This design was run with modified .lib files in place of the original ASAP7 PDK's. Gate delays, capacitances and power were changed (see the excerpt below), so these are not the results of the original ASAP7. The PDK's .lef, .gds and wire RC files are unchanged.

## src/rtl/conv3x3_engine.sv

```systemverilog
// 3x3 convolution engine: sequences reads from the padded image buffer, filters
// each window (Gaussian / Sobel magnitude / identity) and writes the result back.
//
// state | meaning
// IDLE  | waiting for start
// READ  | one rd per cycle until the whole frame has been requested
// DRAIN | rd off, pipeline still delivering results
// DONE  | one-cycle frame_done, then back to IDLE
module conv3x3_engine #(
    parameter int IMG_W = 256,
    parameter int IMG_H = 32,
    parameter int CNT_W = 15
) (
    input  logic       clk,
    input  logic       rst_n,
    input  logic       start,
    input  logic [1:0] mode,
    input  logic [7:0] pixelr1,
    input  logic [7:0] pixelr2,
    input  logic [7:0] pixelr3,
    input  logic [7:0] pixelr4,
    input  logic [7:0] pixelr5,
    input  logic [7:0] pixelr6,
    input  logic [7:0] pixelr7,
    input  logic [7:0] pixelr8,
    input  logic [7:0] pixelr9,
    output logic       rd,
    output logic       wr,
    output logic [7:0] pixelw,
    output logic       busy,
    output logic       frame_done
);

    localparam logic [CNT_W-1:0] LAST_IDX = CNT_W'(IMG_W * IMG_H - 1);

    typedef enum logic [1:0] {IDLE, READ, DRAIN, DONE} state_t;

    state_t           state, state_nxt;
    logic [1:0]       mode_q;
    logic [CNT_W-1:0] rd_cnt, wr_cnt;
    logic             v0, s1_v, s2_v, s3_v;
    logic [9:0]       s1_a, s1_b, s1_c, s1_d;
    logic [7:0]       s1_ctr;
    logic [11:0]      s2_val;

    function automatic logic [9:0] ext3(input logic [7:0] a, input logic [7:0] b2,
                                        input logic [7:0] c);
        return {2'b00, a} + {1'b0, b2, 1'b0} + {2'b00, c};
    endfunction

    function automatic logic [9:0] abs_diff(input logic [9:0] a, input logic [9:0] b);
        return (a >= b) ? (a - b) : (b - a);
    endfunction

    always_ff @(posedge clk or negedge rst_n) begin
        if (!rst_n) state <= IDLE;
        else        state <= state_nxt;
    end

    always_comb begin
        state_nxt = state;
        case (state)
            IDLE:  if (start) state_nxt = READ;
            READ:  if (rd_cnt == LAST_IDX) state_nxt = DRAIN;
            DRAIN: if (s3_v && (wr_cnt == LAST_IDX)) state_nxt = DONE;
            DONE:  state_nxt = IDLE;
            default: state_nxt = IDLE;
        endcase
    end

    always_comb begin
        rd         = 1'b0;
        busy       = 1'b0;
        frame_done = 1'b0;
        case (state)
            READ:  begin rd = 1'b1; busy = 1'b1; end
            DRAIN: busy = 1'b1;
            DONE:  frame_done = 1'b1;
            default: ;
        endcase
    end

    assign wr = s3_v;

    always_ff @(posedge clk or negedge rst_n) begin
        if (!rst_n) begin
            mode_q <= 2'd0;
            rd_cnt <= '0;
            wr_cnt <= '0;
        end else if ((state == IDLE) && start) begin
            mode_q <= mode;
            rd_cnt <= '0;
            wr_cnt <= '0;
        end else begin
            if (state == READ) rd_cnt <= rd_cnt + 1'b1;
            if (s3_v)          wr_cnt <= wr_cnt + 1'b1;
        end
    end

    // Valid chain: memory latency (v0) followed by three engine stages.
    always_ff @(posedge clk or negedge rst_n) begin
        if (!rst_n) begin
            v0   <= 1'b0;
            s1_v <= 1'b0;
            s2_v <= 1'b0;
            s3_v <= 1'b0;
        end else begin
            v0   <= rd;
            s1_v <= v0;
            s2_v <= s1_v;
            s3_v <= s2_v;
        end
    end

    // S1: Gaussian uses a=corners, b=edges; Sobel uses a-b = Gx, c-d = Gy.
    always_ff @(posedge clk or negedge rst_n) begin
        if (!rst_n) begin
            s1_a   <= '0;
            s1_b   <= '0;
            s1_c   <= '0;
            s1_d   <= '0;
            s1_ctr <= '0;
        end else if (v0) begin
            s1_ctr <= pixelr5;
            case (mode_q)
                2'd0: begin
                    s1_a <= {2'b00, pixelr1} + {2'b00, pixelr3} + {2'b00, pixelr7} + {2'b00, pixelr9};
                    s1_b <= {2'b00, pixelr2} + {2'b00, pixelr4} + {2'b00, pixelr6} + {2'b00, pixelr8};
                    s1_c <= '0;
                    s1_d <= '0;
                end
                2'd1: begin
                    s1_a <= ext3(pixelr3, pixelr6, pixelr9);
                    s1_b <= ext3(pixelr1, pixelr4, pixelr7);
                    s1_c <= ext3(pixelr7, pixelr8, pixelr9);
                    s1_d <= ext3(pixelr1, pixelr2, pixelr3);
                end
                default: begin
                    s1_a <= '0;
                    s1_b <= '0;
                    s1_c <= '0;
                    s1_d <= '0;
                end
            endcase
        end
    end

    always_ff @(posedge clk or negedge rst_n) begin
        if (!rst_n) begin
            s2_val <= '0;
        end else if (s1_v) begin
            case (mode_q)
                2'd0: s2_val <= {2'b00, s1_a} + {1'b0, s1_b, 1'b0} + {2'b00, s1_ctr, 2'b00};
                2'd1: s2_val <= {2'b00, abs_diff(s1_a, s1_b)} + {2'b00, abs_diff(s1_c, s1_d)};
                default: s2_val <= {4'b0000, s1_ctr};
            endcase
        end
    end

    always_ff @(posedge clk or negedge rst_n) begin
        if (!rst_n) begin
            pixelw <= 8'd0;
        end else if (s2_v) begin
            case (mode_q)
                2'd0: pixelw <= s2_val[11:4];
                2'd1: pixelw <= (s2_val > 12'd255) ? 8'hFF : s2_val[7:0];
                default: pixelw <= s2_val[7:0];
            endcase
        end
    end

endmodule

```

## config.mk

```make
export PLATFORM = asap7
export DESIGN_NAME = conv3x3_engine
export DESIGN_NICKNAME = d
export VERILOG_FILES = /design/src/rtl/conv3x3_engine.sv
export SDC_FILE = /design/constraint.sdc
export NUM_CORES = 1
export LEC_CHECK = 0
export BUFFER_PORTS_ARGS = -buffer_cell BUFx2_ASAP7_75t_R
export CAP_MARGIN = 20
export CORE_MARGIN = 2
export CORE_UTILIZATION = 25
export CORNER = WC
export CTS_CLUSTER_DIAMETER = 8
export DETAILED_ROUTE_END_ITERATION = 10
export PLACE_DENSITY = 0.41
export SLEW_MARGIN = 10
export SYNTH_ARGS = -nofsm -noshare
export SYNTH_HDL_FRONTEND = slang
export SYNTH_SLANG_ARGS = --single-unit
export WC_NLDM_LIB_FILES = /design/modified/asap7sc7p5t_AO_RVT_SS_nldm_211120.lib /design/modified/asap7sc7p5t_INVBUF_RVT_SS_nldm_220122.lib /design/modified/asap7sc7p5t_OA_RVT_SS_nldm_211120.lib /design/modified/asap7sc7p5t_SIMPLE_RVT_SS_nldm_211120.lib /design/modified/asap7sc7p5t_SEQ_RVT_SS_nldm_220123.lib
```

## constraint.sdc

```tcl
# times in ps, capacitances in fF
create_clock -name clk -period 1835 [get_ports clk]
set_clock_uncertainty 5 [all_clocks]
set_input_delay 367 -clock clk [delete_from_list [all_inputs] [get_ports clk]]
set_output_delay 367 -clock clk [all_outputs]
set_load 1 [all_outputs]
```

## asap7_excerpts/config.mk

```make
# Excerpt of asap7/config.mk
# The design's config.mk overrides what is set with ?=.
export DONT_USE_CELLS          = *x1p*_ASAP7* *xp*_ASAP7*
export DONT_USE_CELLS          += SDF* ICG*
export IO_PLACER_H             ?= M4
export IO_PLACER_V             ?= M5
export MIN_ROUTING_LAYER       ?= M2
export MIN_CLK_ROUTING_LAYER   ?= M4
export MAX_ROUTING_LAYER       ?= M7
```

## asap7_excerpts/tech.lef

```lef
# Excerpt of asap7/lef/asap7_tech_1x_201209.lef
LAYER M1
  TYPE ROUTING ;
  DIRECTION VERTICAL ;
  PITCH 0.036 ;
  WIDTH 0.018 ;
END M1
LAYER M2
  TYPE ROUTING ;
  DIRECTION HORIZONTAL ;
  WIDTH 0.018 ;
  PITCH 0.045 0.036 ;
END M2
LAYER M3
  TYPE ROUTING ;
  DIRECTION VERTICAL ;
  PITCH 0.036 ;
  WIDTH 0.018 ;
END M3
LAYER M4
  TYPE ROUTING ;
  DIRECTION HORIZONTAL ;
  PITCH 0.048 ;
  WIDTH 0.024 ;
END M4
LAYER M5
  TYPE ROUTING ;
  DIRECTION VERTICAL ;
  PITCH 0.048 ;
  WIDTH 0.024 ;
END M5
LAYER M6
  TYPE ROUTING ;
  DIRECTION HORIZONTAL ;
  PITCH 0.064 ;
  WIDTH 0.032 ;
END M6
LAYER M7
  TYPE ROUTING ;
  DIRECTION VERTICAL ;
  PITCH 0.064 ;
  WIDTH 0.032 ;
  TYPE ROUTING ;
  DIRECTION VERTICAL ;
END M7
# Excerpt of asap7/lef/asap7sc7p5t_28_R_1x_220121a.lef
SITE asap7sc7p5t
  CLASS CORE ;
  SIZE 0.054 BY 0.270 ;
END asap7sc7p5t
```

## asap7_excerpts/setRC.tcl

```tcl
# Excerpt of asap7/setRC.tcl
# Resistance in kohm and capacitance in fF, per um of wire. Final timing uses extracted values instead.
set_layer_rc -layer M2 -resistance 4.62311E-02 -capacitance 1.84542E-01
set_layer_rc -layer M3 -resistance 3.63251E-02 -capacitance 1.53955E-01
set_layer_rc -layer M4 -resistance 2.03083E-02 -capacitance 1.89434E-01
set_layer_rc -layer M5 -resistance 1.93005E-02 -capacitance 1.71593E-01
set_layer_rc -layer M6 -resistance 1.18619E-02 -capacitance 1.76146E-01
set_layer_rc -layer M7 -resistance 1.25311E-02 -capacitance 1.47030E-01
set_wire_rc -signal -resistance 3.23151E-02 -capacitance 1.73323E-01
set_wire_rc -clock -resistance 5.13971E-02 -capacitance 1.44549E-01
```

## asap7_excerpts/modified/cells.lib

```liberty
/* modified .lib (not the original values) */
/* An excerpt, not the whole library; the values are the modified ones that the flow read. It holds,
   for a selection of cell families, the type with the most total area after synthesis (run 1). Some
   cells of the worst setup path after layout (run 1) are included. Delay tables are given for some
   arcs of that path, cut to the rows and columns near its slews and loads. Where several tables fit
   an arc's edges, the slowest sets its delay; tables that set no delay on this path are left out.
   Further tables are examples, with their first few index points only. Units and nominal
   conditions, the same in each file, are given once. Other cells, attributes and tables are
   omitted. */
/* /design/modified/asap7sc7p5t_AO_RVT_SS_nldm_211120.lib (modified) */
library (asap7sc7p5t_AO_RVT_SS_nldm_211120) {
  delay_model : table_lookup;
  capacitive_load_unit (1,ff);
  leakage_power_unit : "1pW";
  time_unit : "1ps";
  voltage_unit : "1V";
  nom_voltage : 0.63;
  lu_table_template (delay_template_7x7_x1) {
    variable_1 : input_net_transition;
    variable_2 : total_output_net_capacitance;
  }
  cell (AO21x1_ASAP7_75t_R) {
    area : 0.08748;
    leakage_power () {
      value : 2552.91;
    }
    pin (Y) {
      direction : output;
      function : "(A1 * A2) + (B)";
    }
    pin (A1) {
      direction : input;
      capacitance : 0.560812;
    }
    pin (A2) {
      direction : input;
      capacitance : 0.575795;
    }
    pin (B) {
      direction : input;
      capacitance : 0.576764;
    }
  }
  cell (AOI21x1_ASAP7_75t_R) {
    area : 0.11664;
    pin (Y) {
      direction : output;
      function : "(!A1 * !B) + (!A2 * !B)";
      timing () {
        related_pin : "A2";
        timing_sense : negative_unate;
        timing_type : combinational;
        cell_fall (delay_template_7x7_x1) {
          index_1 ("20, 40");
          index_2 ("0.72, 1.44");
          values ( \
            "15.1483, 18.5737", \
            "19.1987, 23.2172" \
          );
        }
      }
    }
    pin (A1) {
      direction : input;
      capacitance : 1.1221;
    }
    pin (A2) {
      direction : input;
      capacitance : 0.965034;
    }
    pin (B) {
      direction : input;
      capacitance : 1.16232;
    }
  }
}
/* /design/modified/asap7sc7p5t_INVBUF_RVT_SS_nldm_220122.lib (modified) */
library (asap7sc7p5t_INVBUF_RVT_SS_nldm_211120) {
  lu_table_template (delay_template_7x7_x1) {
    variable_1 : input_net_transition;
    variable_2 : total_output_net_capacitance;
  }
  power_lut_template (power_template_7x7_x1) {
    variable_1 : input_transition_time;
    variable_2 : total_output_net_capacitance;
  }
  cell (BUFx2_ASAP7_75t_R) {
    area : 0.0729;
    leakage_power () {
      value : 2564.82;
    }
    pin (Y) {
      direction : output;
      function : "A";
      timing () {
        related_pin : "A";
        timing_sense : positive_unate;
        timing_type : combinational;
        cell_rise (delay_template_7x7_x1) {
          index_1 ("5, 10, 20");
          index_2 ("1.44, 2.88");
          values ( \
            "23.6749, 28.8137", \
            "25.5151, 30.6768", \
            "29.0001, 34.1153" \
          );
        }
      }
    }
    pin (A) {
      direction : input;
      capacitance : 0.582475;
    }
  }
  cell (INVx1_ASAP7_75t_R) {
    area : 0.04374;
    leakage_power () {
      value : 968.806;
    }
    pin (Y) {
      direction : output;
      function : "!A";
      timing () {
        related_pin : "A";
        timing_sense : negative_unate;
        timing_type : combinational;
        cell_rise (delay_template_7x7_x1) {
          index_1 ("20, 40, 80");
          index_2 ("0.72, 1.44, 2.88, 5.76, 11.52");
          values ( \
            "18.4041, 24.2348, 35.4719, 57.7211, 102.228", \
            "24.4029, 32.4597, 44.656, 66.9696, 111.341", \
            "32.3432, 43.5618, 60.408, 85.3516, 129.861" \
          );
        }
      }
      internal_power () {
        related_pin : "A";
        rise_power (power_template_7x7_x1) {
          index_1 ("5, 10");
          index_2 ("0.72, 1.44, 2.88");
          values ( \
            "0.0719088, 0.0730189, 0.073808", \
            "0.0698532, 0.0714355, 0.0723657" \
          );
        }
      }
    }
    pin (A) {
      direction : input;
      capacitance : 0.572978;
    }
  }
}
/* /design/modified/asap7sc7p5t_OA_RVT_SS_nldm_211120.lib (modified) */
library (asap7sc7p5t_OA_RVT_SS_nldm_211120) {
  lu_table_template (delay_template_7x7_x1) {
    variable_1 : input_net_transition;
    variable_2 : total_output_net_capacitance;
  }
  cell (OA21x2_ASAP7_75t_R) {
    area : 0.10206;
    pin (Y) {
      direction : output;
      function : "(A1 * B) + (A2 * B)";
      timing () {
        related_pin : "A2";
        timing_sense : positive_unate;
        timing_type : combinational;
        cell_rise (delay_template_7x7_x1) {
          index_1 ("10, 20, 40");
          index_2 ("1.44, 2.88");
          values ( \
            "32.3833, 38.4203", \
            "35.8014, 41.777", \
            "42.3741, 48.3239" \
          );
        }
      }
    }
    pin (A1) {
      direction : input;
      capacitance : 0.477095;
    }
    pin (A2) {
      direction : input;
      capacitance : 0.504919;
    }
    pin (B) {
      direction : input;
      capacitance : 0.494395;
    }
  }
  cell (OAI21x1_ASAP7_75t_R) {
    area : 0.11664;
    leakage_power () {
      value : 1737.38;
    }
    pin (Y) {
      direction : output;
      function : "(!A1 * !A2) + (!B)";
    }
    pin (A1) {
      direction : input;
      capacitance : 0.956263;
    }
    pin (A2) {
      direction : input;
      capacitance : 0.813161;
    }
    pin (B) {
      direction : input;
      capacitance : 1.08583;
    }
  }
}
/* /design/modified/asap7sc7p5t_SIMPLE_RVT_SS_nldm_211120.lib (modified) */
library (asap7sc7p5t_SIMPLE_RVT_SS_nldm_211120) {
  lu_table_template (delay_template_7x7_x1) {
    variable_1 : input_net_transition;
    variable_2 : total_output_net_capacitance;
  }
  power_lut_template (power_template_7x7_x1) {
    variable_1 : input_transition_time;
    variable_2 : total_output_net_capacitance;
  }
  cell (AND2x2_ASAP7_75t_R) {
    area : 0.08748;
    pin (Y) {
      direction : output;
      function : "(A * B)";
      timing () {
        related_pin : "B";
        timing_sense : positive_unate;
        timing_type : combinational;
        cell_rise (delay_template_7x7_x1) {
          index_1 ("80, 160");
          index_2 ("2.88, 5.76");
          values ( \
            "42.2593, 50.2035", \
            "52.3232, 60.1325" \
          );
        }
      }
    }
    pin (A) {
      direction : input;
      capacitance : 0.456446;
    }
    pin (B) {
      direction : input;
      capacitance : 0.500196;
    }
  }
  cell (AND3x1_ASAP7_75t_R) {
    area : 0.08748;
    leakage_power () {
      value : 2156.15;
    }
    pin (Y) {
      direction : output;
      function : "(A * B * C)";
    }
    pin (A) {
      direction : input;
      capacitance : 0.559641;
    }
    pin (B) {
      direction : input;
      capacitance : 0.521356;
    }
    pin (C) {
      direction : input;
      capacitance : 0.52055;
    }
  }
  cell (FAx1_ASAP7_75t_R) {
    area : 0.20412;
    leakage_power () {
      value : 2845.33;
    }
    pin (CON) {
      direction : output;
      function : "(!A * !B) + (!A * !CI) + (!B * !CI)";
      internal_power () {
        related_pin : "CI";
        when : "(!A * B)";
        rise_power (power_template_7x7_x1) {
          index_1 ("5, 10");
          index_2 ("0.72, 1.44, 2.88");
          values ( \
            "0.100059, 0.100415, 0.100884", \
            "0.0994489, 0.100064, 0.100651" \
          );
        }
      }
    }
    pin (SN) {
      direction : output;
      function : "(A * B * !CI) + (A * !B * CI) + (!A * B * CI) + (!A * !B * !CI)";
    }
    pin (A) {
      direction : input;
      capacitance : 1.53009;
    }
    pin (B) {
      direction : input;
      capacitance : 1.67419;
    }
    pin (CI) {
      direction : input;
      capacitance : 1.27045;
    }
  }
  cell (MAJx2_ASAP7_75t_R) {
    area : 0.13122;
    pin (Y) {
      direction : output;
      function : "(A * B) + (A * C) + (B * C)";
      timing () {
        related_pin : "A";
        timing_sense : positive_unate;
        timing_type : combinational;
        when : "(!B * C)";
        cell_rise (delay_template_7x7_x1) {
          index_1 ("20, 40");
          index_2 ("1.44, 2.88");
          values ( \
            "27.3244, 31.7195", \
            "32.3715, 36.7127" \
          );
        }
      }
    }
    pin (A) {
      direction : input;
      capacitance : 0.505851;
    }
    pin (B) {
      direction : input;
      capacitance : 0.952069;
    }
    pin (C) {
      direction : input;
      capacitance : 0.803185;
    }
  }
  cell (NAND2x1_ASAP7_75t_R) {
    area : 0.08748;
    leakage_power () {
      value : 1244.28;
    }
    pin (Y) {
      direction : output;
      function : "(!A) + (!B)";
      timing () {
        related_pin : "A";
        timing_sense : negative_unate;
        timing_type : combinational;
        cell_rise (delay_template_7x7_x1) {
          index_1 ("5, 10");
          index_2 ("0.72, 1.44, 2.88");
          values ( \
            "9.96349, 13.1228, 19.3082", \
            "11.0579, 14.2443, 20.4554" \
          );
        }
      }
    }
    pin (A) {
      direction : input;
      capacitance : 0.989642;
    }
    pin (B) {
      direction : input;
      capacitance : 0.989155;
    }
  }
  cell (NOR2x1_ASAP7_75t_R) {
    area : 0.08748;
    leakage_power () {
      value : 1934.12;
    }
    pin (Y) {
      direction : output;
      function : "(!A * !B)";
      timing () {
        related_pin : "A";
        timing_sense : negative_unate;
        timing_type : combinational;
        cell_rise (delay_template_7x7_x1) {
          index_1 ("5, 10, 20");
          index_2 ("0.72, 1.44, 2.88");
          values ( \
            "13.8053, 18.4089, 27.5156", \
            "15.421, 20.0588, 29.2029", \
            "18.2182, 22.8906, 32.0904" \
          );
        }
      }
    }
    pin (A) {
      direction : input;
      capacitance : 1.14705;
    }
    pin (B) {
      direction : input;
      capacitance : 1.1659;
    }
  }
  cell (OR3x1_ASAP7_75t_R) {
    area : 0.08748;
    leakage_power () {
      value : 997.444;
    }
    pin (Y) {
      direction : output;
      function : "(A) + (B) + (C)";
      timing () {
        related_pin : "A";
        timing_sense : positive_unate;
        timing_type : combinational;
        cell_rise (delay_template_7x7_x1) {
          index_1 ("5, 10");
          index_2 ("0.72, 1.44");
          values ( \
            "15.2081, 19.0609", \
            "16.5868, 20.4586" \
          );
        }
      }
    }
    pin (A) {
      direction : input;
      capacitance : 0.483278;
    }
    pin (B) {
      direction : input;
      capacitance : 0.449595;
    }
    pin (C) {
      direction : input;
      capacitance : 0.450053;
    }
  }
  cell (TIEHIx1_ASAP7_75t_R) {
    area : 0.04374;
    leakage_power () {
      value : 1.61378;
    }
    pin (H) {
      direction : output;
      function : "1";
    }
  }
  cell (XNOR2x2_ASAP7_75t_R) {
    area : 0.16038;
    leakage_power () {
      value : 4395.15;
    }
    pin (Y) {
      direction : output;
      function : "(A * B) + (!A * !B)";
      timing () {
        related_pin : "A";
        timing_sense : positive_unate;
        timing_type : combinational;
        when : "B";
        cell_rise (delay_template_7x7_x1) {
          index_1 ("5, 10");
          index_2 ("1.44, 2.88");
          values ( \
            "21.5914, 25.576", \
            "22.4874, 26.4735" \
          );
        }
      }
    }
    pin (A) {
      direction : input;
      capacitance : 0.911213;
    }
    pin (B) {
      direction : input;
      capacitance : 0.867379;
    }
  }
}
/* /design/modified/asap7sc7p5t_SEQ_RVT_SS_nldm_220123.lib (modified) */
library (asap7sc7p5t_SEQ_RVT_SS_nldm_220123) {
  lu_table_template (delay_template_7x7) {
    variable_1 : input_net_transition;
    variable_2 : total_output_net_capacitance;
  }
  power_lut_template (passive_power_template_7x1) {
    variable_1 : input_transition_time;
  }
  cell (DFFASRHQNx1_ASAP7_75t_R) {
    area : 0.37908;
    leakage_power () {
      value : 3724.08;
    }
    pin (QN) {
      direction : output;
      function : "IQN";
      timing () {
        related_pin : "CLK";
        timing_sense : non_unate;
        timing_type : rising_edge;
        cell_fall (delay_template_7x7) {
          index_1 ("20, 40");
          index_2 ("1.44, 2.88, 5.76");
          values ( \
            "113.323, 130.225, 154.674", \
            "121.539, 138.453, 162.885" \
          );
        }
      }
    }
    pin (CLK) {
      direction : input;
      capacitance : 0.572856;
      internal_power () {
        when : "(!D * !RESETN * !SETN * !QN)";
        rise_power (passive_power_template_7x1) {
          index_1 ("5, 10");
          values ( \
            "0.15071, 0.149594" \
          );
        }
      }
    }
    pin (D) {
      direction : input;
      capacitance : 0.696711;
    }
    pin (RESETN) {
      direction : input;
      capacitance : 0.929313;
    }
    pin (SETN) {
      direction : input;
      capacitance : 1.35486;
    }
    ff (IQN,IQNN) {
      clear : "!SETN";
      clocked_on : "CLK";
      next_state : "!D";
      preset : "!RESETN";
    }
  }
}
```

The following results are with the modified .lib, not the original.
* After elaboration in Yosys (flattened, before gate mapping) *
Index checks and enable logic that the tools add are counted.

storage, ports and cells
  flip-flop bits (word level) = 106
  input port bits = 77
  output and inout port bits = 12
  logic and storage cells = 78

operators by class
  $add $sub $neg = 23
  magnitude comparators = 3
  equality and inequality tests = 9
  muxes and demuxes = 20
  reductions and logical operators = 8

operators with widths
  kind                                                 count
  adder 10 x 8 -> 10 bit                               6
  two-way mux 15 bit                                   4
  adder 8 x 9 -> 10 bit                                4
  two-way mux 10 bit                                   4
  case mux 10 bit (2 select lines)                     2
  subtractor 10 bit                                    4
  adder 15 x 1 -> 15 bit, second input constant        2
  == test 15 x 13 -> 1 bit, second input constant      2
  case mux 12 bit (2 select lines)                     1
  adder 9 x 8 -> 10 bit                                2
  >= comparator 10 bit                                 2
  adder 8 x 8 -> 9 bit                                 2
  case mux 8 bit (2 select lines)                      1
  adder 10 x 11 -> 12 bit                              1
  adder 12 x 10 -> 12 bit                              1
  > comparator 12 x 8 -> 1 bit, second input constant  1
  adder 10 x 10 -> 11 bit                              1
  two-way mux 8 bit                                    1
  case mux 2 bit (4 select lines)                      1
  two-way mux 2 bit                                    3
  inequality test 2 bit, second input constant         3
  == test 2 x 1 -> 1 bit, second input constant        2
  == test 2 bit, second input constant                 2
  zero test 2 bit                                      2
  5 further kinds                                      9

* Longest topological paths before layout *
Gate-level depths: netlist (run 1).

  depth after elaboration = 4
  depth in mapped cells = 19
  gate-level depth less buffers = 19

* Worst setup path before layout (run 1) *
Ideal clock, no wire load.

  path kind = input to register
  from = input pixelr4[1]
  to = register s1_b[8]
  library setup time = 41.3 ps
  arrival time = 898.0 ps
  data required time = 1788.7 ps
  slack = 890.7 ps
  stages = 16
  buffers on the path = 1
  cells stage by stage = FAx1 > INVx1 > FAx1 > OR3x1 > BUFx2 > FAx1 > MAJx2 > MAJx2 > FAx1 > INVx1 > FAx1 > FAx1 > XOR2x2 > XNOR2x2 > AO221x1 > OA21x2

between the ends
  longest elaborated chain between the ends = 4
  elaborated cells between the ends (all ways) = 6
  classes of those cells = add/sub (5); mux (1)

ends and longest elaborated chain
  what                                  line  RTL
  from (decl)                           21    input logic [7:0] pixelr4,
  adder 8 x 8 -> 9 bit                  128   s1_b <= {2'b00, pixelr2} + {2'b00, pixelr4} + {2'b00, pixelr6} + {2'b00, pixelr8};
  adder 9 x 8 -> 10 bit                 128
  adder 10 x 8 -> 10 bit                128
  case mux 10 bit (2 select lines) (*)  125   case (mode_q)
  to (signal assigned)                  128
  to (signal assigned)                  134   s1_b <= ext3(pixelr1, pixelr4, pixelr7);
  to (decl)                             42    logic [9:0] s1_a, s1_b, s1_c, s1_d;

Mark *: on every way between the ends. The rest lies on a longest branch, timed or not.
A chain may end at the register's enable or synchronous reset.

* Worst setup path after layout (run 1) *
  from = register s1_b[1]
  to = register s2_val[10]

between the ends
  longest elaborated chain between the ends = 4
  elaborated cells between the ends (all ways) = 8
  classes of those cells = add/sub (5); order compare (1); mux (2)

ends and longest elaborated chain
  what                                                              line  RTL
  subtractor 10 bit / >= comparator 10 bit (equally long branches)  52    return (a >= b) ? (a - b) : (b - a);
  two-way mux 10 bit                                                52
  adder 10 x 10 -> 11 bit                                           154   2'd1: s2_val <= {2'b00, abs_diff(s1_a, s1_b)} + {2'b00, abs_diff(s1_c, s1_d)};
  case mux 12 bit (2 select lines) (*)                              152   case (mode_q)
  to (signal assigned)                                              153   2'd0: s2_val <= {2'b00, s1_a} + {1'b0, s1_b, 1'b0} + {2'b00, s1_ctr, 2'b00};
  to (signal assigned)                                              154
  to (signal assigned)                                              155   default: s2_val <= {4'b0000, s1_ctr};
  to (decl)                                                         44    logic [11:0] s2_val;

Marked as above.

* Cells and area after synthesis (run 1), for the excerpt's cell types *
cells by type
  library cell      count  area of all instances (sq um)
  DFFASRHQNx1       106    40.182
  FAx1              111    22.657
  INVx1             216    9.448
  XNOR2x2           44     7.057
  NAND2x1           68     5.949
  AO21x1            62     5.424
  MAJx2             41     5.380
  AND3x1            47     4.112
  OAI21x1           34     3.966
  AND2x2            45     3.937
  OR3x1             41     3.587
  OA21x2            29     2.960
  BUFx2             36     2.624
  NOR2x1            24     2.100
  AOI21x1           13     1.516
  TIEHIx1           1      0.044
  other types (27)  183    24.582
  all cells         1101   145.523

* Cell delays on the worst setup path of the routed design (run 1) *
With extracted wires. A load is pins plus wire; the timer also models wire resistance, so a delay can differ from the table's value at that load.

launch
  path kind = register to register
  launch clock arrival = 82.8 ps

arcs
  library cell  timing arc  edges       wire delay to the input (ps)  input slew (ps)  output load (fF)  arc delay (ps)  arrival at the output (ps)
  DFFASRHQNx1   CLK->QN     rise->fall  0.0                           32.4             3.31              138.8           221.5
  INVx1         A->Y        fall->rise  0.2                           77.5             8.57              105.2           326.9
  FAx1          B->CON      rise->fall  1.6                           166.0            2.61              65.5            394.0
  MAJx2         C->Y        fall->fall  0.2                           72.5             1.69              44.2            438.4
  OA211x2       A2->Y       fall->fall  0.2                           17.3             2.03              56.4            495.0
  OAI21x1       A2->Y       fall->rise  0.1                           28.5             6.13              57.4            552.6
  AND2x2        B->Y        rise->rise  0.3                           104.4            4.82              50.4            603.3
  AOI21x1       A2->Y       rise->fall  0.9                           35.1             1.33              21.4            625.6
  INVx1         A->Y        fall->rise  0.2                           32.8             1.56              30.5            656.2
  FAx1          A->CON      rise->fall  0.1                           37.4             1.76              29.5            685.8
  INVx1         A->Y        fall->rise  0.1                           40.7             1.02              27.9            713.8
  AO31x2        B->Y        rise->rise  0.1                           32.1             0.59              39.4            753.3
  AO33x2        B3->Y       rise->rise  0.0                           15.4             2.36              51.2            804.5
  AO31x2        A1->Y       rise->rise  0.4                           33.8             1.66              40.3            845.2
  MAJx2         A->Y        rise->rise  0.2                           22.5             1.15              27.0            872.3
  MAJx2         C->Y        rise->rise  0.1                           13.2             1.69              27.3            899.8
  OA21x2        A2->Y       rise->rise  0.1                           16.2             1.03              32.8            932.7
  OA222x2       C1->Y       rise->rise  0.2                           16.8             0.72              50.2            983.1

end of the path
  arrival time = 983.2 ps
  data required time = 1879.1 ps
  slack = 895.9 ps

The following results are with the modified .lib, not the original.
==> results of run 1 <==
==> registers in the layout, summed over array words and instances, names as in the netlist <==
register and flops:
s1_a 10, s1_d 10, v0 1, pixelw 8, wr_cnt 15, s2_v 1, mode_q 2, s1_c 10
s1_ctr 8, wr 1, s2_val 12, s1_b 10, state 2, rd_cnt 15, s1_v 1
==> final timing paths <==
| kind | startpoint | endpoint | cells past startpoint |
|---|---|---|---|
| min | s2_val[3] | s2_val[3] | 1 |
| max in group asynchronous | rst_n | s2_val[7] | 2 |
| min in group asynchronous | rst_n | s1_d[1] | 1 |
| min reg2reg | s2_val[3] | s2_val[3] | 1 |
| max | s1_b[1] | s2_val[10] | 17 |
| max reg2reg | s1_b[1] | s2_val[10] | 17 |
==> worst max-delay path, stage by stage, from the launching register on <==
cell	delay [ps]
DFFASRHQNx1	139
INVx1	105
FAx1	66
MAJx2	44
OA211x2	56
OAI21x1	57
AND2x2	50
AOI21x1	21
INVx1	30
FAx1	30
INVx1	28
AO31x2	39
AO33x2	51
AO31x2	40
MAJx2	27
MAJx2	27
OA21x2	33
OA222x2	50
==> layout by cell type (no fill, tap or decap), types with 15 or more instances in the layout <==
master	instances
INVx1	215
FAx1	111
DFFASRHQNx1	106
TIEHIx1	106
BUFx2	90
NAND2x1	68
AO21x1	62
AND3x1	47
AND2x2	45
XNOR2x2	44
MAJx2	41
OR3x1	41
OAI21x1	34
OA21x2	29
XOR2x2	26
NOR2x1	24
OA211x2	20
AO32x1	20
OR2x2	18
AO22x1	18
AO221x1	15
==> power groups by stage <==
| stage | clock network (W) | registers, W | logic [W] |
|---|---|---|---|
| 2_1_floorplan | 0 | 0.0000525 | 0.000244 |
| 3_3_place_gp | 0 | 0.0000552 | 0.000277 |
| 3_5_place_dp | 0 | 0.0000552 | 0.000278 |
| 4_1_cts | 0.0000378 | 0.0000544 | 0.000278 |
| 5_1_grt | 0.0000396 | 0.0000552 | 0.000292 |
| 6_report | 0.0000370 | 0.0000543 | 0.000275 |
==> kinds of logic (layout without fill, tap and decap cells) <==
logic type | count (synthesis) | count (layout) | share of synthesized area [%]
AOI/OAI and AO/OA | 247 | 247 | 20.4
xor gates and xnor gates | 71 | 71 | 7.83
adders and majority gates | 152 | 152 | 19.3
buffers and inverters | 261 | 335 | 8.71
DFF | 106 | 106 | 27.6
other | 1 | 106 | 0.0301
and+or+nand+nor | 263 | 263 | 16.2
==> layout make-up <==
type	instances	area, um2
fill	2718	408
multi-input combinational	733	92.6
timing repair buffer	94	6.97
tie	106	4.64
inverter	225	10.1
clock inverter	7	1.27
sequential	106	40.2
clock buffer	9	1.57
tap	176	5.13
==> layer usage <==
| metal | track usage (%) | up-vias |
|---|---|---|
| M3 | 10.9 | 335 |
| M6 | 0 | 0 |
| M7 | 0 | - |
| M1 | - | 3644 |
| M4 | 1.58 | 37 |
| M2 | 13.2 | 6058 |
| M5 | 1.06 | 0 |
==> metrics by stage <==
step                      util (%)  total power (W)  instance area, um2  cells  hold WS, ps
after floorplan                  -         0.000297                 150   1206         87.8
final                         28.5         0.000367                 162   1456         91.2
after global routing          28.5         0.000387                 162   1456         94.7
after CTS                     28.5         0.000370                 162   1456         91.8
after global placement        28.0         0.000332                 160   1440         92.3
after detailed placement      28.0         0.000333                 160   1440         92.3
==> results.toml, run 1 <==
[run_status]
status = "finished, final reports clean"

[power_and_ir_drop]
seqPwrFrac_pct = 14.8
max-vdd-ir-drop_mv = 0.968
intPower_w = 0.000193
sw_frac_of_total_pct = 46.7
power.leakage_nw = 1860
pwr-share-clk_pct = 10.1
p_sw_w = 0.000171
power_density_mw_per_mm2 = 2260
power_frac_comb_pct = 75.1

[placed_design]
hpwl_mm = 2.99
portBuffers = 88
pre_cts_slack_ps = 798
gp_congestion = 0.548

[timing]
tns_ps = 0
fin_crit_ps = 939
fin_ws_ps = 896
finalHoldViolCount = 0
relSlewSlack_pct = 16.0
fmax_ghz = 1.06
rsz0062_at_grt = "false"
tightest_slew_ps = 269
drv_slew = 0
fin_crit_sh_pct = 51.2
finalSetupViolCount = 0

[die]
ios = 89
die_h_um = 28.1
die-area_um2 = 791
initial_core_util_pct = 25.5
rows = 88
die_w_um = 28.1
core_area_um2 = 571

[synthesis]
ys_ff_latch = 106
ys.flop_type = "DFFASRHQNx1"
syn_area_um2 = 146
syn_inst = 1101
synth.largest_area_cell = "DFFASRHQNx1"
syn_area_per_cell_um2 = 0.132
post-synth-top-count-cell = "INVx1"
synth_top_area_share_pct = 27.6
ys_seq_area_share_pct = 27.6
yosys-top-cells-count = "216 x INVx1, 111 x FAx1, 106 x DFFASRHQNx1"
synth_cell_types = 43
async_flop_share_pct = 100
synthTopCellsByArea = "DFFASRHQNx1 28%, FAx1 16%, INVx1 6.5%"
synth_warnings = 1

[worst_setup_path]
startpoint_type = "register"
critPathKind = "reg2reg"
cp-end-kind = "register"
critical_path_arrival_ps = 983
rrSetupSlack_ps = 896
crit_path_max_fanout = 8
cp.required_ps = 1879

[route]
viasPerCell = 6.92
routed.top_layer = "M5"
m3_length_mm = 1.75
drtIter0Drc = 250
ant_nets = 0
drt-pass1-iter-count = 4
wl_m4_um = 230
wl_mm = 3.63
drc = 0
m2_length_mm = 1.60
wl_per_cell_um = 2.50
via_count = 10074

[global_routing]
grt_pass1_wl_mm = 5.50
grt_max_degree = 59
grt.overflow.total = 0
grt_usage_pct = 5.51
grt_pass1_vias = 9536

[clock_tree]
cts_buffer_depth = 2
clkTransAtPathRegs_ps = 32
h-tree-depth = 3
cts-buffers-inserted = 9
ctsResizeCount = 0
clock-sinks = 106
tritoncts = "done"
clk_latency_ps = 86
cts_root_buf = "BUFx8"
hold_buffers = 0
post-cts-setup-buffers = 0

[job]
drv_cap = 0

[final_layout]
fin_nets = 1463
antenna_cells = 0
area_growth_pct = 11.6
layout-drive-gt1-share_pct = 28.4

[min_path]
hold_path_class = "reg2reg"
No activity file was read; power rests on OpenSTA's default activity.
==> run 2: changes to the inputs <==
- PLACE_DENSITY: 0.41 -> 0.42
- clock period: 1835 -> 820 ps (I/O delays scaled with it)
The following results are with the modified .lib, not the original.
==> run 2 against run 1 <==
  * Die area did not move
  * Clock power rose by 110%
  * Final area rose by 3.1%
  * Core utilization increased by 0.88 points
  * Non-clock buffer count rose by 68
  * Sequential share of layout area down 0.74 points
  * First-iteration DRC count is 11% higher
  * Sequential cell count unchanged
  * Routed wire length fell by 0.96%
  * Worst setup slack got worse by 870 ps
  * Global-route usage is essentially flat
  * Sequential power is 110% higher
  * Critical path type unchanged
==> results.toml, run 2 (synthesized netlist as in run 1, its figures left out) <==
[run_status]
status = "finished, final reports clean"

[final_layout]
reg_top3 = "rd_cnt (15), wr_cnt (15), s2_val (12)"
area_growth_pct = 15.1
fin_nets = 1531
final_cell_mix = "212 x INVx1, 156 x BUFx2, 111 x FAx1"
layout-drive-gt1-share_pct = 32.2
layout_commonest_cell = "INVx1"
antenna_cells = 0

[clock_tree]
cts_root_buf = "BUFx8"
tritoncts = "done"
h-tree-depth = 3
cts-buffers-inserted = 9
cts_buffer_depth = 2
clk_latency_ps = 87
clock-sinks = 106
clkTransAtPathRegs_ps = 30

[die]
initial_core_util_pct = 25.5
rows = 88
core_area_um2 = 571
ios = 89
die_h_um = 28.1
die-area_um2 = 791
die_w_um = 28.1

[job]
drv_cap = 0

[timing]
finalSetupViolCount = 0
fmax_ghz = 1.26
relSlewSlack_pct = 22.6
fin_crit_ps = 795
tightest_slew_ps = 248
drv_slew = 0
finalHoldViolCount = 0
holdWs_ps = 73.4
fin_crit_sh_pct = 96.9
fin_ws_ps = 25.2
rsz0062_at_grt = "true"
tns_ps = 0

[route]
ant_nets = 0
wl_per_cell_um = 2.36
viasPerCell = 6.83
via_count = 10407
drt-pass1-iter-count = 4
drtIter0Drc = 278
wl_mm = 3.60
drc = 0

[min_path]
hold_path_class = "in2async"

[power_and_ir_drop]
power.leakage_nw = 2010
max-vdd-ir-drop_mv = 2.47
p_total_w = 0.000832
power_density_mw_per_mm2 = 4970

[global_routing]
grt_usage_pct = 5.48
grt_max_degree = 76
grt.overflow.total = 0
grt_pass1_vias = 9728
grt_pass1_wl_mm = 5.48

[worst_setup_path]
cp-end-kind = "register"
startpoint_type = "register"
critPathKind = "reg2reg"
cpPeakStageDelay_ps = 114
critical_path_arrival_ps = 841
cpMaxStageDelayCell = "DFFASRHQNx1"
crit_path_max_fanout = 7
cp.required_ps = 866
worstPathCellList = "INVx1 > NAND2x1 > INVx2 > FAx1 > AO21x1 > AO221x1 > BUFx3 > NAND3x1 > BUFx6f > AND3x1 > AO32x1 > NOR2x1 > AO32x1 > AO221x1 > AOI21x1 > OA22x2 > OA21x2 > OA222x2"

[placed_design]
pre_cts_slack_ps = 2.62
portBuffers = 88
hpwl_mm = 3.02
gp_congestion = 0.540
[run 2: cell types whose count changed in the layout (fill, tap and decap cells not counted), sizes merged]
cell / change
BUF: +68
CKINVDC: -1
[run 2: power by group]
part | switching (W) | internal, W
Sequential | 0.0000242 | 0.0000920
Combinational | 0.000311 | 0.000324
Clock | 0.0000507 | 0.0000282
[run 2: layout make-up]
cell class,instances,area [um2]
clock buffer,9,1.57
clock inverter,6,0.933
fill,2689,403
inverter,225,10.1
multi-input combinational,733,92.8
sequential,106,40.2
tap,176,5.13
tie,106,4.64
timing repair buffer,162,12.1
[run 2: repair_timing]
action                                  4_1_cts  5_1_grt
setup buffers                                 0        7
hold buffers                                  0        0
endpoints found under the setup margin        1        3
pin swaps                                     0        7
resized for setup                             1        6
[run 2: path summary, 6_finish.rpt]
| check | from | to | slack (ps) | depth (start not counted) |
|---|---|---|---|---|
| setup / recovery | s1_d[0] | s2_val[10] | 25 | 18 |
| hold / removal | rst_n | s1_d[2] | 73 | 1 |
| setup reg to reg | s1_d[0] | s2_val[10] | 25 | 18 |
| hold reg to reg | pixelw[1] | pixelw[1] | 94 | 1 |
| max in group asynchronous | rst_n | pixelw[3] | 556 | 2 |
| min in group clk | pixelr5[7] | s1_ctr[7] | 86 | 3 |
[run 2: per-layer routing]
layer	part of all wire [%]	wire, um	up-vias	global-route usage, %
M1	-	-	3787	-
M2	44	1590	6159	13.4
M3	47	1690	429	10.5
M4	7.1	257	32	1.71
M5	1.9	67	0	1.12
M6	0	0	0	0
M7	0	0	-	0
[run 2: metrics by stage]
step	area, um2	utilization (%)	cells
3_3_place_gp	164	28.8	1501
4_1_cts	167	29.2	1516
6_report	167	29.3	1523
5_1_grt	167	29.3	1523
2_1_floorplan	150	-	1206
3_5_place_dp	164	28.8	1501
[run 2: worst max-delay path: cells and delay by family (launching register included)]
family                     cells  cell delay (ps)
AOI/OAI and AO/OA              9              404
buffers and inverters          4              120
adders and majority gates      1               25
DFF                            1              114
and+or+nand+nor                4               90
==> run 3: changes to the inputs <==
- ABC_AREA: unset -> 1
- HOLD_SLACK_MARGIN: unset -> 3.0
The following results are with the modified .lib, not the original.
==> run 3 against run 2 <==
  * Register-to-register slack better by 63 ps
  * Core utilization down 0.77 points
  * Final area up 5.9%
  * Critical path depth up 1
  * Maximum frequency up 6.2%
  * Final cell count up 9.7%
  * Die area up 7.0%
  * Largest cell class unchanged
==> results.toml, run 3 <==
[global_routing]
grt.overflow.total = 0
grt_usage_pct = 5.22
grt_pass1_wl_mm = 5.65
grt_pass1_vias = 9960
grt_max_degree = 52

[clock_tree]
hold_buffers = 0
cts-buffers-inserted = 9
post-cts-setup-buffers = 0
h-tree-depth = 3
cts_root_buf = "BUFx8"
clkTransAtPathRegs_ps = 39
clk_latency_ps = 87
tritoncts = "done"
clock-sinks = 106
ctsResizeCount = 0
cts_buffer_depth = 2

[route]
drc = 0
viasPerCell = 6.34
wl_per_cell_um = 2.18
via_count = 10594
ant_nets = 0
wl_mm = 3.64
drtIter0Drc = 279
drt-pass1-iter-count = 4

[die]
core_area_um2 = 621
die_w_um = 29.1
ios = 89
die-area_um2 = 846
rows = 92
initial_core_util_pct = 25.3
die_h_um = 29.1

[synthesis]
synth_cell_types = 40
syn_inst = 1274
async_flop_share_pct = 100
syn_area_um2 = 157
post-synth-top-count-cell = "INVx1"
yosys.area_share.simple_pct = 27.3
synth_warnings = 1
ys_seq_area_share_pct = 25.5
synth_compound_area_share_pct = 14.2
synth_top_area_share_pct = 25.5
syn_area_per_cell_um2 = 0.124
ys.flop_type = "DFFASRHQNx1"
synth_xor_area_share_pct = 6.37
yosys-top-cells-count = "295 x INVx1, 186 x NAND2x1, 111 x FAx1"
ys_ff_latch = 106
synth.largest_area_cell = "DFFASRHQNx1"
synthTopCellsByArea = "DFFASRHQNx1 26%, FAx1 14%, NAND2x1 10%"
synthAdderAreaFrac_pct = 16.0
synth_comb_area_leader = "simple AND/OR/NAND/NOR gates"

[worst_setup_path]
cp-end-kind = "register"
cp.required_ps = 861
r2r_end = "s2_val[10]"
rrSetupSlack_ps = 88
startpoint_type = "input pin"
critical_path_arrival_ps = 790
r2r_start = "s1_a[2]"
crit_path_max_fanout = 2
critPathKind = "in2reg"
r2r_cells = 15

[final_layout]
nFillCells = 2993
area_growth_pct = 12.7
layout_commonest_cell = "INVx1"
fin_nets = 1670
fin_area_um2 = 177
reg_top3 = "rd_cnt (15), wr_cnt (15), s2_val (12)"
final_cell_mix = "294 x INVx1, 186 x NAND2x1, 116 x BUFx2"
layout-drive-gt1-share_pct = 25.4
antenna_cells = 0

[timing]
tns_ps = 0
relSlewSlack_pct = 24.3
finalSetupViolCount = 0
rsz0062_at_grt = "false"
finalHoldViolCount = 0
fmax_ghz = 1.34
fin_crit_sh_pct = 91.2
drv_slew = 0
fin_crit_ps = 748
tightest_slew_ps = 242

[placed_design]
portBuffers = 88
hpwl_mm = 3.15
gp_congestion = 0.564
placed_area_um2 = 174

[job]
drv_cap = 0

[min_path]
hold_path_class = "in2async"

[run_status]
status = "finished, final reports clean"
==> run 3: worst max-delay path, stage by stage <==
cell and delay (ps):
BUFx2 30, FAx1 58, INVx1 28, FAx1 46
INVx1 30, NAND2x1 16, FAx1 25, INVx1 30
AO21x1 35, OA211x2 57, NOR2x1 25, FAx1 22
INVx1 27, FAx1 29, AO21x1 38, OA211x2 54
OR3x1 34, AND3x1 22, AOI21x1 19
==> run 3: metrics by stage <==
stage	setup slack (ps)	utilization [%]	cells	hold WS [ps]
after CTS	70.2	28.6	1671	75.4
after floorplan	27.2	-	1379	87.5
after global routing	49.3	28.6	1671	76.2
final	71.8	28.6	1671	76.3
after detailed placement	-32.5	27.9	1655	96.2
after global placement	-40.1	27.9	1655	95.7
==> run 3: how the worst max path moves through the flow <==
stage	cells after the start	from	end	slack [ps]
detailed placement	19	pixelr4[1]	s1_b[9]	-32
global route	19	pixelr4[1]	s1_b[9]	49
CTS	19	pixelr4[1]	s1_b[9]	70
finish	19	pixelr4[1]	s1_b[9]	72
floorplan	18	pixelr4[1]	s1_b[9]	27
global placement	19	pixelr4[1]	s1_b[9]	-40
==> run 3: area by class of cell <==
class	instances	area [um2]	share of cell area, %
Clock buffer	9	1.57	0.888
Sequential cell	106	40.2	22.7
Multi-Input combinational cell	826	100	56.6
Inverter	313	14.0	7.89
Timing Repair Buffer	120	8.89	5.01
Tap cell	184	5.37	3.02
Clock inverter	7	2.29	1.29
Tie cell	106	4.64	2.61
==> run 3: cells by family (layout without fill, tap and decap cells) <==
family,Yosys count,in the layout
buffers and inverters,341,449
and+or+nand+nor,437,437
DFF,106,106
xor gates and xnor gates,62,62
adders and majority gates,130,130
AOI/OAI and AO/OA,197,197
other,1,106
==> run 3: routing by layer <==
layer	share of wire, %	global-route usage, %	routed length [um]
M2	44	12.9	1600
M3	47	10.1	1720
M4	6.9	1.49	251
M5	1.8	0.955	64
M6	0	0	0
M7	0	0	0
Power of run 3 is not shown: default switching activity piles up to over one toggle a cycle in this logic, so the estimate is an artifact.
